===== src/rtl/vend_pkg.sv =====
// Shared vending-path definitions: coin codes seen by the vending FSM and the
// state encoding of the coin acceptor front end.
package vend_pkg;

  localparam logic [1:0] COIN_5    = 2'b00;
  localparam logic [1:0] COIN_10   = 2'b01;
  localparam logic [1:0] COIN_BAD  = 2'b10;
  localparam logic [1:0] COIN_IDLE = 2'b11;

  typedef enum logic [2:0] {
    ST_IDLE,
    ST_MEASURE,
    ST_EMIT,
    ST_JAM,
    ST_HOLDOFF,
    ST_SKIP
  } caf_state_t;

endpackage


===== src/rtl/coin_acceptor_front_if.sv =====
// Coin chute bundle: raw beam input towards the front end, coin code and
// status back towards the vending FSM.
interface coin_acceptor_front_if;

  logic       sensor_in;
  logic [1:0] coin;
  logic       coin_vld;
  logic       busy;
  logic       jam;

  modport master (output sensor_in, input coin, coin_vld, busy, jam);
  modport slave  (input sensor_in, output coin, coin_vld, busy, jam);

endinterface


===== src/rtl/coin_debounce.sv =====
// Synchroniser plus stability filter for the beam-break sensor; db follows the
// synchronised beam only after DEBOUNCE consecutive differing samples.
module coin_debounce #(
  parameter int SYNC_STAGES = 2,
  parameter int DEBOUNCE    = 4
) (
  input  logic clk,
  input  logic rst,
  input  logic sensor_in,
  output logic db,
  output logic db_rise,
  output logic db_fall
);

  localparam int DB_W = $clog2(DEBOUNCE + 1);

  logic [SYNC_STAGES-1:0] sync_q;
  logic [DB_W-1:0]        stable_cnt;
  logic                   sync_bit;

  assign sync_bit = sync_q[SYNC_STAGES-1];

  // NOTE: sequential state uses non-blocking assignments so every flop samples
  // pre-edge values regardless of statement order.
  always_ff @(posedge clk or posedge rst) begin
    if (rst) begin
      sync_q     <= '0;
      stable_cnt <= '0;
      db         <= 1'b0;
      db_rise    <= 1'b0;
      db_fall    <= 1'b0;
    end else begin
      sync_q  <= {sync_q[SYNC_STAGES-2:0], sensor_in};
      db_rise <= 1'b0;
      db_fall <= 1'b0;
      if (sync_bit == db) begin
        stable_cnt <= '0;
      end else if (stable_cnt == DB_W'(DEBOUNCE - 1)) begin
        db         <= sync_bit;
        db_rise    <= sync_bit;
        db_fall    <= ~sync_bit;
        stable_cnt <= '0;
      end else begin
        stable_cnt <= stable_cnt + DB_W'(1);
      end
    end
  end

endmodule


===== src/rtl/coin_acceptor_front.sv =====
// Coin acceptor front end: measures the debounced beam-break width, classifies
// it into a coin code, and guards against jams and coins arriving mid-settle.
module coin_acceptor_front
  import vend_pkg::*;
#(
  parameter int SYNC_STAGES = 2,
  parameter int DEBOUNCE    = 4,
  parameter int W5_MIN      = 50,
  parameter int W5_MAX      = 80,
  parameter int W10_MIN     = 100,
  parameter int W10_MAX     = 140,
  parameter int TIMEOUT     = 1000,
  parameter int HOLDOFF     = 16,
  parameter int CNT_W       = 10
) (
  input logic                  clk,
  input logic                  rst,
  coin_acceptor_front_if.slave bus
);

  localparam int               HOLD_W    = $clog2(HOLDOFF + 1);
  localparam logic [CNT_W-1:0] WIDTH_MAX = CNT_W'(TIMEOUT);

  logic              db, db_rise, db_fall;
  caf_state_t        state;
  logic [CNT_W-1:0]  width;
  logic [HOLD_W-1:0] hold_cnt;
  logic [1:0]        coin_q;
  logic              coin_vld_q, busy_q, jam_q;

  coin_debounce #(
    .SYNC_STAGES(SYNC_STAGES),
    .DEBOUNCE   (DEBOUNCE)
  ) u_debounce (
    .clk      (clk),
    .rst      (rst),
    .sensor_in(bus.sensor_in),
    .db       (db),
    .db_rise  (db_rise),
    .db_fall  (db_fall)
  );

  function automatic logic [1:0] classify(input logic [CNT_W-1:0] w);
    if (w >= CNT_W'(W5_MIN) && w <= CNT_W'(W5_MAX))   return COIN_5;
    if (w >= CNT_W'(W10_MIN) && w <= CNT_W'(W10_MAX)) return COIN_10;
    return COIN_BAD;
  endfunction

  always_ff @(posedge clk or posedge rst) begin
    if (rst) begin
      state      <= ST_HOLDOFF;
      width      <= '0;
      hold_cnt   <= HOLD_W'(HOLDOFF);
      coin_q     <= COIN_IDLE;
      coin_vld_q <= 1'b0;
      busy_q     <= 1'b1;
      jam_q      <= 1'b0;
    end else begin
      coin_q     <= COIN_IDLE;
      coin_vld_q <= 1'b0;
      case (state)
        ST_IDLE: begin
          if (db_rise) begin
            width  <= CNT_W'(1);
            state  <= ST_MEASURE;
            busy_q <= 1'b1;
          end
        end
        // A coin whose start was missed (SKIP) is always returned as bad.
        ST_MEASURE, ST_SKIP: begin
          if (width == WIDTH_MAX) begin
            state      <= ST_JAM;
            jam_q      <= 1'b1;
            coin_q     <= COIN_BAD;
            coin_vld_q <= 1'b1;
          end else if (db_fall) begin
            state      <= ST_EMIT;
            coin_q     <= (state == ST_SKIP) ? COIN_BAD : classify(width);
            coin_vld_q <= 1'b1;
          end else if (db) begin
            width <= width + CNT_W'(1);
          end
        end
        ST_EMIT: begin
          state    <= ST_HOLDOFF;
          hold_cnt <= HOLD_W'(HOLDOFF);
        end
        // Level test also covers a release coinciding with the timeout.
        ST_JAM: begin
          if (!db) begin
            state    <= ST_HOLDOFF;
            hold_cnt <= HOLD_W'(HOLDOFF);
            jam_q    <= 1'b0;
          end
        end
        ST_HOLDOFF: begin
          if (db_rise || (hold_cnt == HOLD_W'(1) && db)) begin
            state <= ST_SKIP;
            width <= CNT_W'(1);
          end else if (hold_cnt == HOLD_W'(1)) begin
            state  <= ST_IDLE;
            busy_q <= 1'b0;
          end else begin
            hold_cnt <= hold_cnt - HOLD_W'(1);
          end
        end
        default: begin
          state    <= ST_HOLDOFF;
          hold_cnt <= HOLD_W'(HOLDOFF);
          busy_q   <= 1'b1;
          jam_q    <= 1'b0;
        end
      endcase
    end
  end

  assign bus.coin     = coin_q;
  assign bus.coin_vld = coin_vld_q;
  assign bus.busy     = busy_q;
  assign bus.jam      = jam_q;

endmodule

===== src/flat_wrapper.sv =====
// flat-port wrapper written by rule: the top's interface ports become plain ports
module coin_acceptor_front_flat import vend_pkg::*;
#(
  parameter int SYNC_STAGES = 2,
  parameter int DEBOUNCE    = 4,
  parameter int W5_MIN      = 50,
  parameter int W5_MAX      = 80,
  parameter int W10_MIN     = 100,
  parameter int W10_MAX     = 140,
  parameter int TIMEOUT     = 1000,
  parameter int HOLDOFF     = 16,
  parameter int CNT_W       = 10
)
  (clk, rst, bus_sensor_in, bus_coin, bus_coin_vld, bus_busy, bus_jam);
  coin_acceptor_front_if bus_i ();
  input logic clk;
  input logic rst;
  input wire logic [$bits(bus_i.sensor_in)-1:0] bus_sensor_in;
  output wire logic [$bits(bus_i.coin)-1:0] bus_coin;
  output wire logic [$bits(bus_i.coin_vld)-1:0] bus_coin_vld;
  output wire logic [$bits(bus_i.busy)-1:0] bus_busy;
  output wire logic [$bits(bus_i.jam)-1:0] bus_jam;
  assign bus_i.sensor_in = bus_sensor_in;
  assign bus_coin = bus_i.coin;
  assign bus_coin_vld = bus_i.coin_vld;
  assign bus_busy = bus_i.busy;
  assign bus_jam = bus_i.jam;
  coin_acceptor_front #(.SYNC_STAGES(SYNC_STAGES), .DEBOUNCE(DEBOUNCE), .W5_MIN(W5_MIN), .W5_MAX(W5_MAX), .W10_MIN(W10_MIN), .W10_MAX(W10_MAX), .TIMEOUT(TIMEOUT), .HOLDOFF(HOLDOFF), .CNT_W(CNT_W)) u_core (.clk(clk), .rst(rst), .bus(bus_i));
endmodule

===== config.mk =====
export PLATFORM = asap7
export DESIGN_NAME = coin_acceptor_front_flat
export DESIGN_NICKNAME = d
export VERILOG_FILES = /design/src/rtl/vend_pkg.sv /design/src/rtl/coin_acceptor_front_if.sv /design/src/rtl/coin_debounce.sv /design/src/rtl/coin_acceptor_front.sv /design/src/flat_wrapper.sv
export SDC_FILE = /design/constraint.sdc
export NUM_CORES = 1
export LEC_CHECK = 0
export BUFFER_PORTS_ARGS = -buffer_cell BUFx2_ASAP7_75t_R
export CELL_PAD_IN_SITES_DETAIL_PLACEMENT = 0
export CELL_PAD_IN_SITES_GLOBAL_PLACEMENT = 1
export CORE_ASPECT_RATIO = 2
export CORE_MARGIN = 1
export CORE_UTILIZATION = 30
export CORNER = BC
export CTS_CLUSTER_DIAMETER = 5
export DETAILED_ROUTE_END_ITERATION = 12
export GPL_ROUTABILITY_DRIVEN = 1
export HOLD_SLACK_MARGIN = 8.0
export MAX_ROUTING_LAYER = M5
export PLACE_DENSITY_LB_ADDON = 0.3
export SLEW_MARGIN = 10
export SYNTH_ARGS = -nofsm -noshare
export SYNTH_HDL_FRONTEND = slang
export SYNTH_SLANG_ARGS = --single-unit

===== constraint.sdc =====
# times in ps, capacitances in fF
create_clock -name clk -period 270 [get_ports clk]
set_clock_uncertainty 20 [all_clocks]
set_input_delay 40.5 -clock clk [delete_from_list [all_inputs] [get_ports clk]]
set_output_delay 40.5 -clock clk [all_outputs]
set_load 0.5 [all_outputs]

==> After elaboration in Yosys (flattened, before gate mapping) <==
Cells that the tools add are included.
{ "word_totals": {"regBits": 31, "inputBits": 3, "out_inout_bits": 5} }
{ "classes": {"n_addsub": 3, "n_lt_le_gt_ge": 4, "eq_ne": 21, "n_mux": 50, "bitwise_logic": 5, "n_reduce_logical": 16} }
{ "ops": {"columns": ["operator", "count"], "rows": [
  ["two-way mux 10 bit", 5],
  ["one-hot mux 10 bit (3 select lines)", 1],
  ["two-way mux 3 bit", 8],
  ["two-way mux 1 bit", 21],
  ["two-way mux 2 bit", 8],
  ["two-way mux 5 bit", 3],
  ["one-hot mux 5 bit (3 select lines)", 1],
  ["!= test 2 bit, second input constant", 7],
  ["one-hot mux 3 bit (4 select lines)", 1],
  ["AND reduction 4 bit", 3],
  ["adder 10 x 1 -> 10 bit, second input constant", 1],
  ["== test 10 bit, second input constant", 1],
  ["greater-or-equal comparator 10 x 6 -> 1 bit, second input constant", 1],
  ["greater-or-equal comparator 10 x 7 -> 1 bit, second input constant", 1],
  ["<= comparator 10 x 7 -> 1 bit, second input constant", 1],
  ["<= comparator 10 x 8 -> 1 bit, second input constant", 1],
  ["== test 3 x 2 -> 1 bit, second input constant", 3],
  ["== test 3 bit, second input constant", 2],
  ["!= test 2 x 1 -> 1 bit, second input constant", 3],
  ["one-hot mux 1 bit (3 select lines)", 2],
  ["AND reduction 6 bit", 1],
  ["OR reduction 3 bit", 2],
  ["== test 5 x 1 -> 1 bit, second input constant", 1],
  ["inverter 1 bit", 5],
  ["other kinds (14)", 16]
]} }

==> Logic depth before layout (Yosys ltp) <==
Gate-level depths: netlist of run 1.
{ "logic_depth": {"word_depth": 16, "mapped_depth": 8, "mapped_depth_nobuf": 5} }

==> Modules after synthesis <==
Synthesis of run 1 repeated with hierarchy kept, for this count alone.
{ "unflattened": {"cells_unflattened": 213, "area_unflattened_um2": 28.300} }
{ "modules_own_cells": {"columns": ["mod", "n_inst", "cells_per_inst", "area_each_um2"], "rows": [
  ["coin_acceptor_front", 1, 186, 23.707],
  ["coin_debounce", 1, 27, 4.593]
]} }

==> Worst setup path before layout of run 1 <==
OpenSTA, ideal clock, no wires.
{ "synth_timing": {"path_type": "reg2reg", "start": "register u_core.width[5]", "end": "register u_core.width[8]", "setup_ps": 14.8, "arrival_time_ps": 199.5, "setup_slack_ps": 35.7, "path_stages_with_launch": 8, "synth_period_minus_slack_ps": 234.3, "cell_sequence": "DFFASRHQNx1 > OR4x1 > OR5x1 > BUFx6f > OR2x2 > BUFx6f > NAND3x1 > OA211x2"} }
{ "synth_via": {"elab_chain_cells": 5} }
{ "synth_lines": {"columns": ["item", "line_no", "text"], "rows": [
  ["start, declared", "coin_acceptor_front.sv:26", "logic [CNT_W-1:0] width;"],
  ["start signal, assigned", "coin_acceptor_front.sv:81", "width <= width + CNT_W'(1);"],
  ["adder 10 x 1 -> 10 bit", "coin_acceptor_front.sv:81", null],
  ["two-way mux 10 bit", "coin_acceptor_front.sv:80", "end else if (db) begin"],
  ["two-way mux 10 bit", "coin_acceptor_front.sv:76", "end else if (db_fall) begin"],
  ["two-way mux 10 bit", "coin_acceptor_front.sv:71", "if (width == WIDTH_MAX) begin"],
  ["one-hot mux 10 bit (3 select lines)", "coin_acceptor_front.sv:61", "case (state)"]
]} }
Several ways; a longest one is shown, not always the timed one. The select of a mux whose other input is x is not followed.
A chain may end at the register's enable or synchronous reset.

==> Worst setup path after layout of run 1 <==
{ "layout_timing": {"start": "register u_core.width[8]", "end": "register u_core.width[6]"} }
{ "layout_via": {"elab_chain_cells": 3} }
{ "layout_lines": {"columns": ["item", "line_no"], "rows": [
  ["== test 10 bit", "coin_acceptor_front.sv:71"],
  ["!= test 2 bit (no line)", null],
  ["AND reduction 6 bit (no line)", null]
]} }
No other way between the ends.

==> results of run 1 <==
==> stage by stage <==
stage	hold slack, ps	utilization (%)	cell area (um2)	total power, mW
after floorplan	10.53	-	30.60	0.5198
final	12.23	36.78	35.01	0.7054
after CTS	11.43	36.78	35.01	0.7119
after global routing	12.24	36.78	35.01	0.7322
after global placement	12.29	35.43	33.72	0.5573
after detailed placement	12.73	35.43	33.72	0.5581
==> critical path: cells and delay by family, from the launching register on <==
family           cells  cell delay [ps]
flip-flops           1               50
AND/OR/NAND/NOR      4              137
AO/OA/AOI/OAI        1               20
==> per-layer routing <==
metal	GRT usage, %	vias up	share of wire [%]
M2	8.918	1155	30
M4	1.057	11	3.3
M1	-	806	-
M6	-	0	0
M5	1.971	0	2.7
M3	14.68	57	64
M7	-	-	0
==> registers in the layout, indices dropped and copies added (netlist names) <==
signal,count
u_core.bus.coin,2
u_core.state,3
u_core.u_debounce.sync_q,2
u_core.bus.jam,1
u_core.hold_cnt,5
u_core.u_debounce.stable_cnt,3
u_core.bus.coin_vld,1
u_core.width,10
u_core.u_debounce.db,1
u_core.bus.busy,1
u_core.u_debounce.db_rise,1
u_core.u_debounce.db_fall,1
==> synthesized netlist by cell type, drive strengths merged, types with 3 or more instances <==
cell	number	area, um2
OA21	7	0.7144
AND2	14	1.225
BUF	14	1.239
AND4	8	0.8311
OA31	3	0.6561
OR3	9	0.7873
AND3	11	0.9769
DFFASRHQN	31	11.75
OR2	6	0.5249
INV	28	1.239
NAND2	14	1.225
OR4	12	1.225
AOI21	6	0.6998
NOR2	6	0.5249
AO21	11	0.9623
OR5	3	0.3499
OAI21	3	0.3499
OA211	6	0.6998
==> worst paths after layout <==
check,start,slack (ps),to,cells after the start
setup reg to reg,u_core.width[8],30,u_core.width[6],5
setup / recovery,u_core.width[8],30,u_core.width[6],5
max in group asynchronous,rst,171,u_core.state[2],4
hold reg to reg,u_core.u_debounce.sync_q[0],12,u_core.u_debounce.sync_q[1],1
min in group asynchronous,rst,14,u_core.width[1],4
hold / removal,u_core.u_debounce.sync_q[0],12,u_core.u_debounce.sync_q[1],1
==> power groups by stage <==
stage | Combinational (mW) | Sequential [mW] | Clock, mW
floorplan | 0.306 | 0.214 | 0
global placement | 0.319 | 0.239 | 0
detailed placement | 0.319 | 0.239 | 0
CTS | 0.322 | 0.235 | 0.155
global route | 0.335 | 0.238 | 0.160
finish | 0.320 | 0.235 | 0.150
==> cells by family (layout without fill, tap and decap cells) <==
group | after synthesis | in the layout | share of synthesized area (%)
xor+xnor | 3 | 3 | 1.643
simple gates | 89 | 89 | 29.17
buf+inv | 42 | 57 | 8.462
other cells | 1 | 31 | 0.1493
compound gates | 48 | 48 | 20.46
flops | 31 | 31 | 40.12
==> cell type report <==
class / instances / share of cell area (%)
Tie cell: 31 / 3.873
Inverter: 28 / 3.540
Timing Repair Buffer: 21 / 4.790
Clock inverter: 1 / 0.2082
Multi-Input combinational cell: 140 / 42.90
Sequential cell: 31 / 33.57
Tap cell: 102 / 8.496
Clock buffer: 7 / 2.624
==> repair_timing <==
item / CTS / global route
hold buffers: 4 / 0
hold endpoints to repair: 21 / 0
setup buffers: 0 / 0
==> results.sh, run 1 <==
export IMPL_start_util_pct=30.77
export IMPL_max_freq_mhz=4161
export IMPL_drt_pass1_iterations=2
export IMPL_async_reset_ff_share_pct=100.0
export IMPL_cp_start_kind="flop"
export IMPL_ctsLongestPathBuffers=2
export IMPL_hp_class="reg2reg"
export IMPL_dpl_worst_slack_ps=34.07
export IMPL_multi_input_area_um2=15.02
export IMPL_finalWeightedCongestion=0.5438
export IMPL_leakage_nw=17.30
export IMPL_required_ps=279
export IMPL_detail_route_iter0_violations=52
export IMPL_ys_seq_area_share_pct=40.12
export IMPL_dieArea_um2=143.6
export IMPL_drive_gt1_share_pct=28.19
export IMPL_area_growth_pct=19.51
export IMPL_path_clk_slew_ps=16
export IMPL_worstPathCellList="OR4x1, OR5x1, NOR2x1, OR4x1, OA211x2"
export IMPL_netlist_area_um2=29.29
export IMPL_regArea_um2=11.75
export IMPL_clock_sinks=31
export IMPL_place_hpwl_um=492.6
export IMPL_ios=8
export IMPL_h_tree_depth=2
export IMPL_place_inst=349
export IMPL_rsz0062_at_grt="false"
export IMPL_drt_m2_wl_um=186
export IMPL_finalWirelength_um=630
export IMPL_powerDensity_nw_per_um2=20150
export IMPL_fillCellCount=503
export IMPL_setup_slack_ps=29.68
export IMPL_slew_headroom_pct=75.91
export IMPL_grt_start_max_net_pins=32
export IMPL_drc_errors=0
export IMPL_setup_viol=0
export IMPL_post_drt_via_cell_ratio=5.620
export IMPL_cts_buffers=5
export IMPL_cts_resized=0
export IMPL_fin_crit_ps=240.3
export IMPL_status="finished clean"
export IMPL_overflow=0
export IMPL_dieHeight_um=15.97
export IMPL_cts_root_buf="BUFx4"
export IMPL_track_usage_pct=7.397
export IMPL_cpPeakStageDelay_ps=50
export IMPL_pwr_share_seq_pct=33.3
export IMPL_m4WireLength_um=21
export IMPL_path_max_fanout=8
export IMPL_vias=2029
export IMPL_period_share_pct=89.01
export IMPL_synth_seq_cells=31
export IMPL_p_int_mw=0.4287
export IMPL_layout_nets=261
export IMPL_synthFlopType="DFFASRHQNx1"
export IMPL_clkPwrFrac_pct=21.3
export IMPL_yosysWarningCount=1
export IMPL_wl_m3_um=404
export IMPL_clock_latency_ps=42
export IMPL_fp_coreArea_um2=95.18
export IMPL_cp_common_cell="OR4x1"
export IMPL_tns_ps=0
export IMPL_endpoint_kind="flop"
export IMPL_die_w_um=8.987
export IMPL_crit_arrival_ps=249
export IMPL_pwr_share_comb_pct=45.4
export IMPL_ir_worst_vdd_mv=3.020
export IMPL_crit_path_top_delay_cell="OR5x1"
export IMPL_avgSynthCellArea_um2=0.1369
export IMPL_antenna_cells=0
export IMPL_layout_common_cells="DFFASRHQNx1, TIEHIx1, INVx1"
export IMPL_grt_pass1_wl_um=996
export IMPL_numPortBuffers=7
export IMPL_fp_row_count=51
export IMPL_tightest_slew_ps=77.10
export IMPL_critPathKind="reg2reg"
export IMPL_synth_distinct_cells=35
export IMPL_switching_share_pct=39.23
export IMPL_wl_per_cell_um=1.745
export IMPL_final_cell_count_no_fill=361
export IMPL_power_switching_mw=0.2768
export IMPL_antenna_left=0
export IMPL_first_global_vias=1994
export IMPL_maxCapViolCount=0
export IMPL_finalMaxSlewViolations=0
export IMPL_cts_tree="done"
export IMPL_syn_inst=214
export IMPL_timing_final_hold_violations=0
No activity file was read; power rests on OpenSTA's default activity.
==> run 2, diff against run 1 <==
Settings changed: CORE_ASPECT_RATIO 2 to 1.75, CORE_MARGIN 1 to 1.5, PLACE_DENSITY_LB_ADDON 0.3 to 0.2.
==> results.sh, run 2 (synthesis gave the netlist of run 1 again) <==
export IMPL_status="finished clean"
export IMPL_wl_m3_um=382
export IMPL_grt_start_max_net_pins=15
export IMPL_path_clk_slew_ps=16
export IMPL_period_share_pct=88.36
export IMPL_hp_class="in2async"
export IMPL_finalMaxSlewViolations=0
export IMPL_crit_family="simple AND/OR/NAND/NOR gates"
export IMPL_endpoint_kind="flop"
export IMPL_crit_arrival_ps=248
export IMPL_place_hpwl_um=488.1
export IMPL_required_ps=279
export IMPL_finalWirelength_um=618
export IMPL_ctsLongestPathBuffers=2
export IMPL_antenna_left=0
export IMPL_critPathKind="reg2reg"
export IMPL_drt_pass1_iterations=4
export IMPL_rsz0062_at_grt="false"
export IMPL_drc_errors=0
export IMPL_r2r_cells=5
export IMPL_clock_sinks=31
export IMPL_dpl_worst_slack_ps=35.06
export IMPL_top_layer="M5"
export IMPL_area_growth_pct=19.31
export IMPL_fin_crit_ps=238.6
export IMPL_wl_per_cell_um=1.741
export IMPL_tightest_slew_ps=100.6
export IMPL_vias=2075
export IMPL_largest_reg_flops=10
export IMPL_power_mw=0.7083
export IMPL_drt_m2_wl_um=193
export IMPL_path_buf_inv=0
export IMPL_powerDensity_nw_per_um2=20270
export IMPL_leakage_nw=17.49
export IMPL_crit_path_top_delay_cell="OR5x1"
export IMPL_start_util_pct=30.97
export IMPL_clock_latency_ps=41
export IMPL_grt_pass1_wl_um=985
export IMPL_top_register="u_core.width"
export IMPL_die_w_um=10.47
export IMPL_cpPeakStageDelay_ps=49
export IMPL_final_cell_count_no_fill=355
export IMPL_slew_headroom_pct=68.57
export IMPL_cp_start_kind="flop"
export IMPL_cts_tree="done"
export IMPL_cts_root_buf="BUFx4"
export IMPL_worstPathCellList="OR4x1, OR5x1, NOR2x1, OR4x1, OA211x2"
export IMPL_max_freq_mhz=4191
export IMPL_post_drt_via_cell_ratio=5.845
export IMPL_h_tree_depth=2
export IMPL_drive_gt1_share_pct=28.74
export IMPL_reg2reg_to="u_core.width[6]"
export IMPL_setup_viol=0
export IMPL_finalWeightedCongestion=0.5694
export IMPL_setup_slack_ps=31.42
export IMPL_timing_final_hold_violations=0
export IMPL_dieHeight_um=16.07
export IMPL_final_util_pct=36.96
export IMPL_layout_common_cells="DFFASRHQNx1, TIEHIx1, INVx1"
export IMPL_fp_row_count=47
export IMPL_fp_coreArea_um2=94.57
export IMPL_cp_depth=5
export IMPL_ir_worst_vdd_mv=3.181
export IMPL_layout_nets=263
export IMPL_tns_ps=0
export IMPL_antenna_cells=0
export IMPL_track_usage_pct=6.025
export IMPL_m4WireLength_um=23
export IMPL_dieArea_um2=168.2
export IMPL_overflow=0
export IMPL_cts_resized=0
export IMPL_maxCapViolCount=0
export IMPL_cp_common_cell="OR4x1"
export IMPL_reg_largest_list="u_core.width (10), u_core.hold_cnt (5)"
export IMPL_ios=8
export IMPL_place_inst=343
export IMPL_path_max_fanout=8
export IMPL_numPortBuffers=7
export IMPL_reg2reg_slack_ps=31
export IMPL_cts_buffers=5
export IMPL_detail_route_iter0_violations=43
export IMPL_first_global_vias=2013
export IMPL_rr_startpoint="u_core.width[8]"
## run 2: changes by cell type in the layout (fill, tap and decap cells not counted), sizes merged
cell / before / now
BUF: 28 / 30
## run 2: worst reg2reg max path: stages, from the launching register on
cell	delay [ps]
DFFASRHQNx1	49
OR4x1	34
OR5x1	50
NOR2x1	32
OR4x1	21
OA211x2	20
## run 2: what timing repair did
action                     in CTS  in global routing
setup endpoints to repair       0                  0
hold buffers                    4                  0
setup buffers                   0                  0
hold endpoints to repair        8                  0
## run 2: worst max-delay path by stage
stage,startpoint,to,slack (ps)
6_report,u_core.width[8],u_core.width[6],31
5_1_grt,u_core.width[8],u_core.width[6],27
4_1_cts,u_core.width[8],u_core.width[6],33
3_5_place_dp,u_core.width[8],u_core.width[6],35
3_3_place_gp,u_core.width[8],u_core.width[6],38
2_1_floorplan,u_core.width[5],u_core.width[8],36
## run 2: final cells by class
class | count | area [um2]
clock buffer | 7 | 0.9185
timing repair buffer | 23 | 1.852
tie | 31 | 1.356
fill | 489 | 59.62
tap | 94 | 2.741
sequential | 31 | 11.75
clock inverter | 1 | 0.07290
inverter | 28 | 1.239
multi-input combinational | 140 | 15.02
## run 2: metal layers
layer  vias up  GRT usage, %
M7           -             -
M6           0             -
M5           0         1.456
M4          19         1.097
M3          73         11.67
M2        1173         7.739
M1         810             -
## run 2: where the power goes
group	total (mW)	switching, mW	internal, mW
registers	0.230	0.0453	0.185
clock network	0.153	0.0656	0.0875
logic	0.325	0.166	0.159
total	0.708	0.277	0.431
## run 2: stage by stage
stage	hold WS [ps]	instance area [um2]
after CTS	11.00	34.95
after global placement	12.23	33.67
after detailed placement	12.76	33.67
after global routing	12.17	34.95
final	10.65	34.95
after floorplan	10.53	30.60
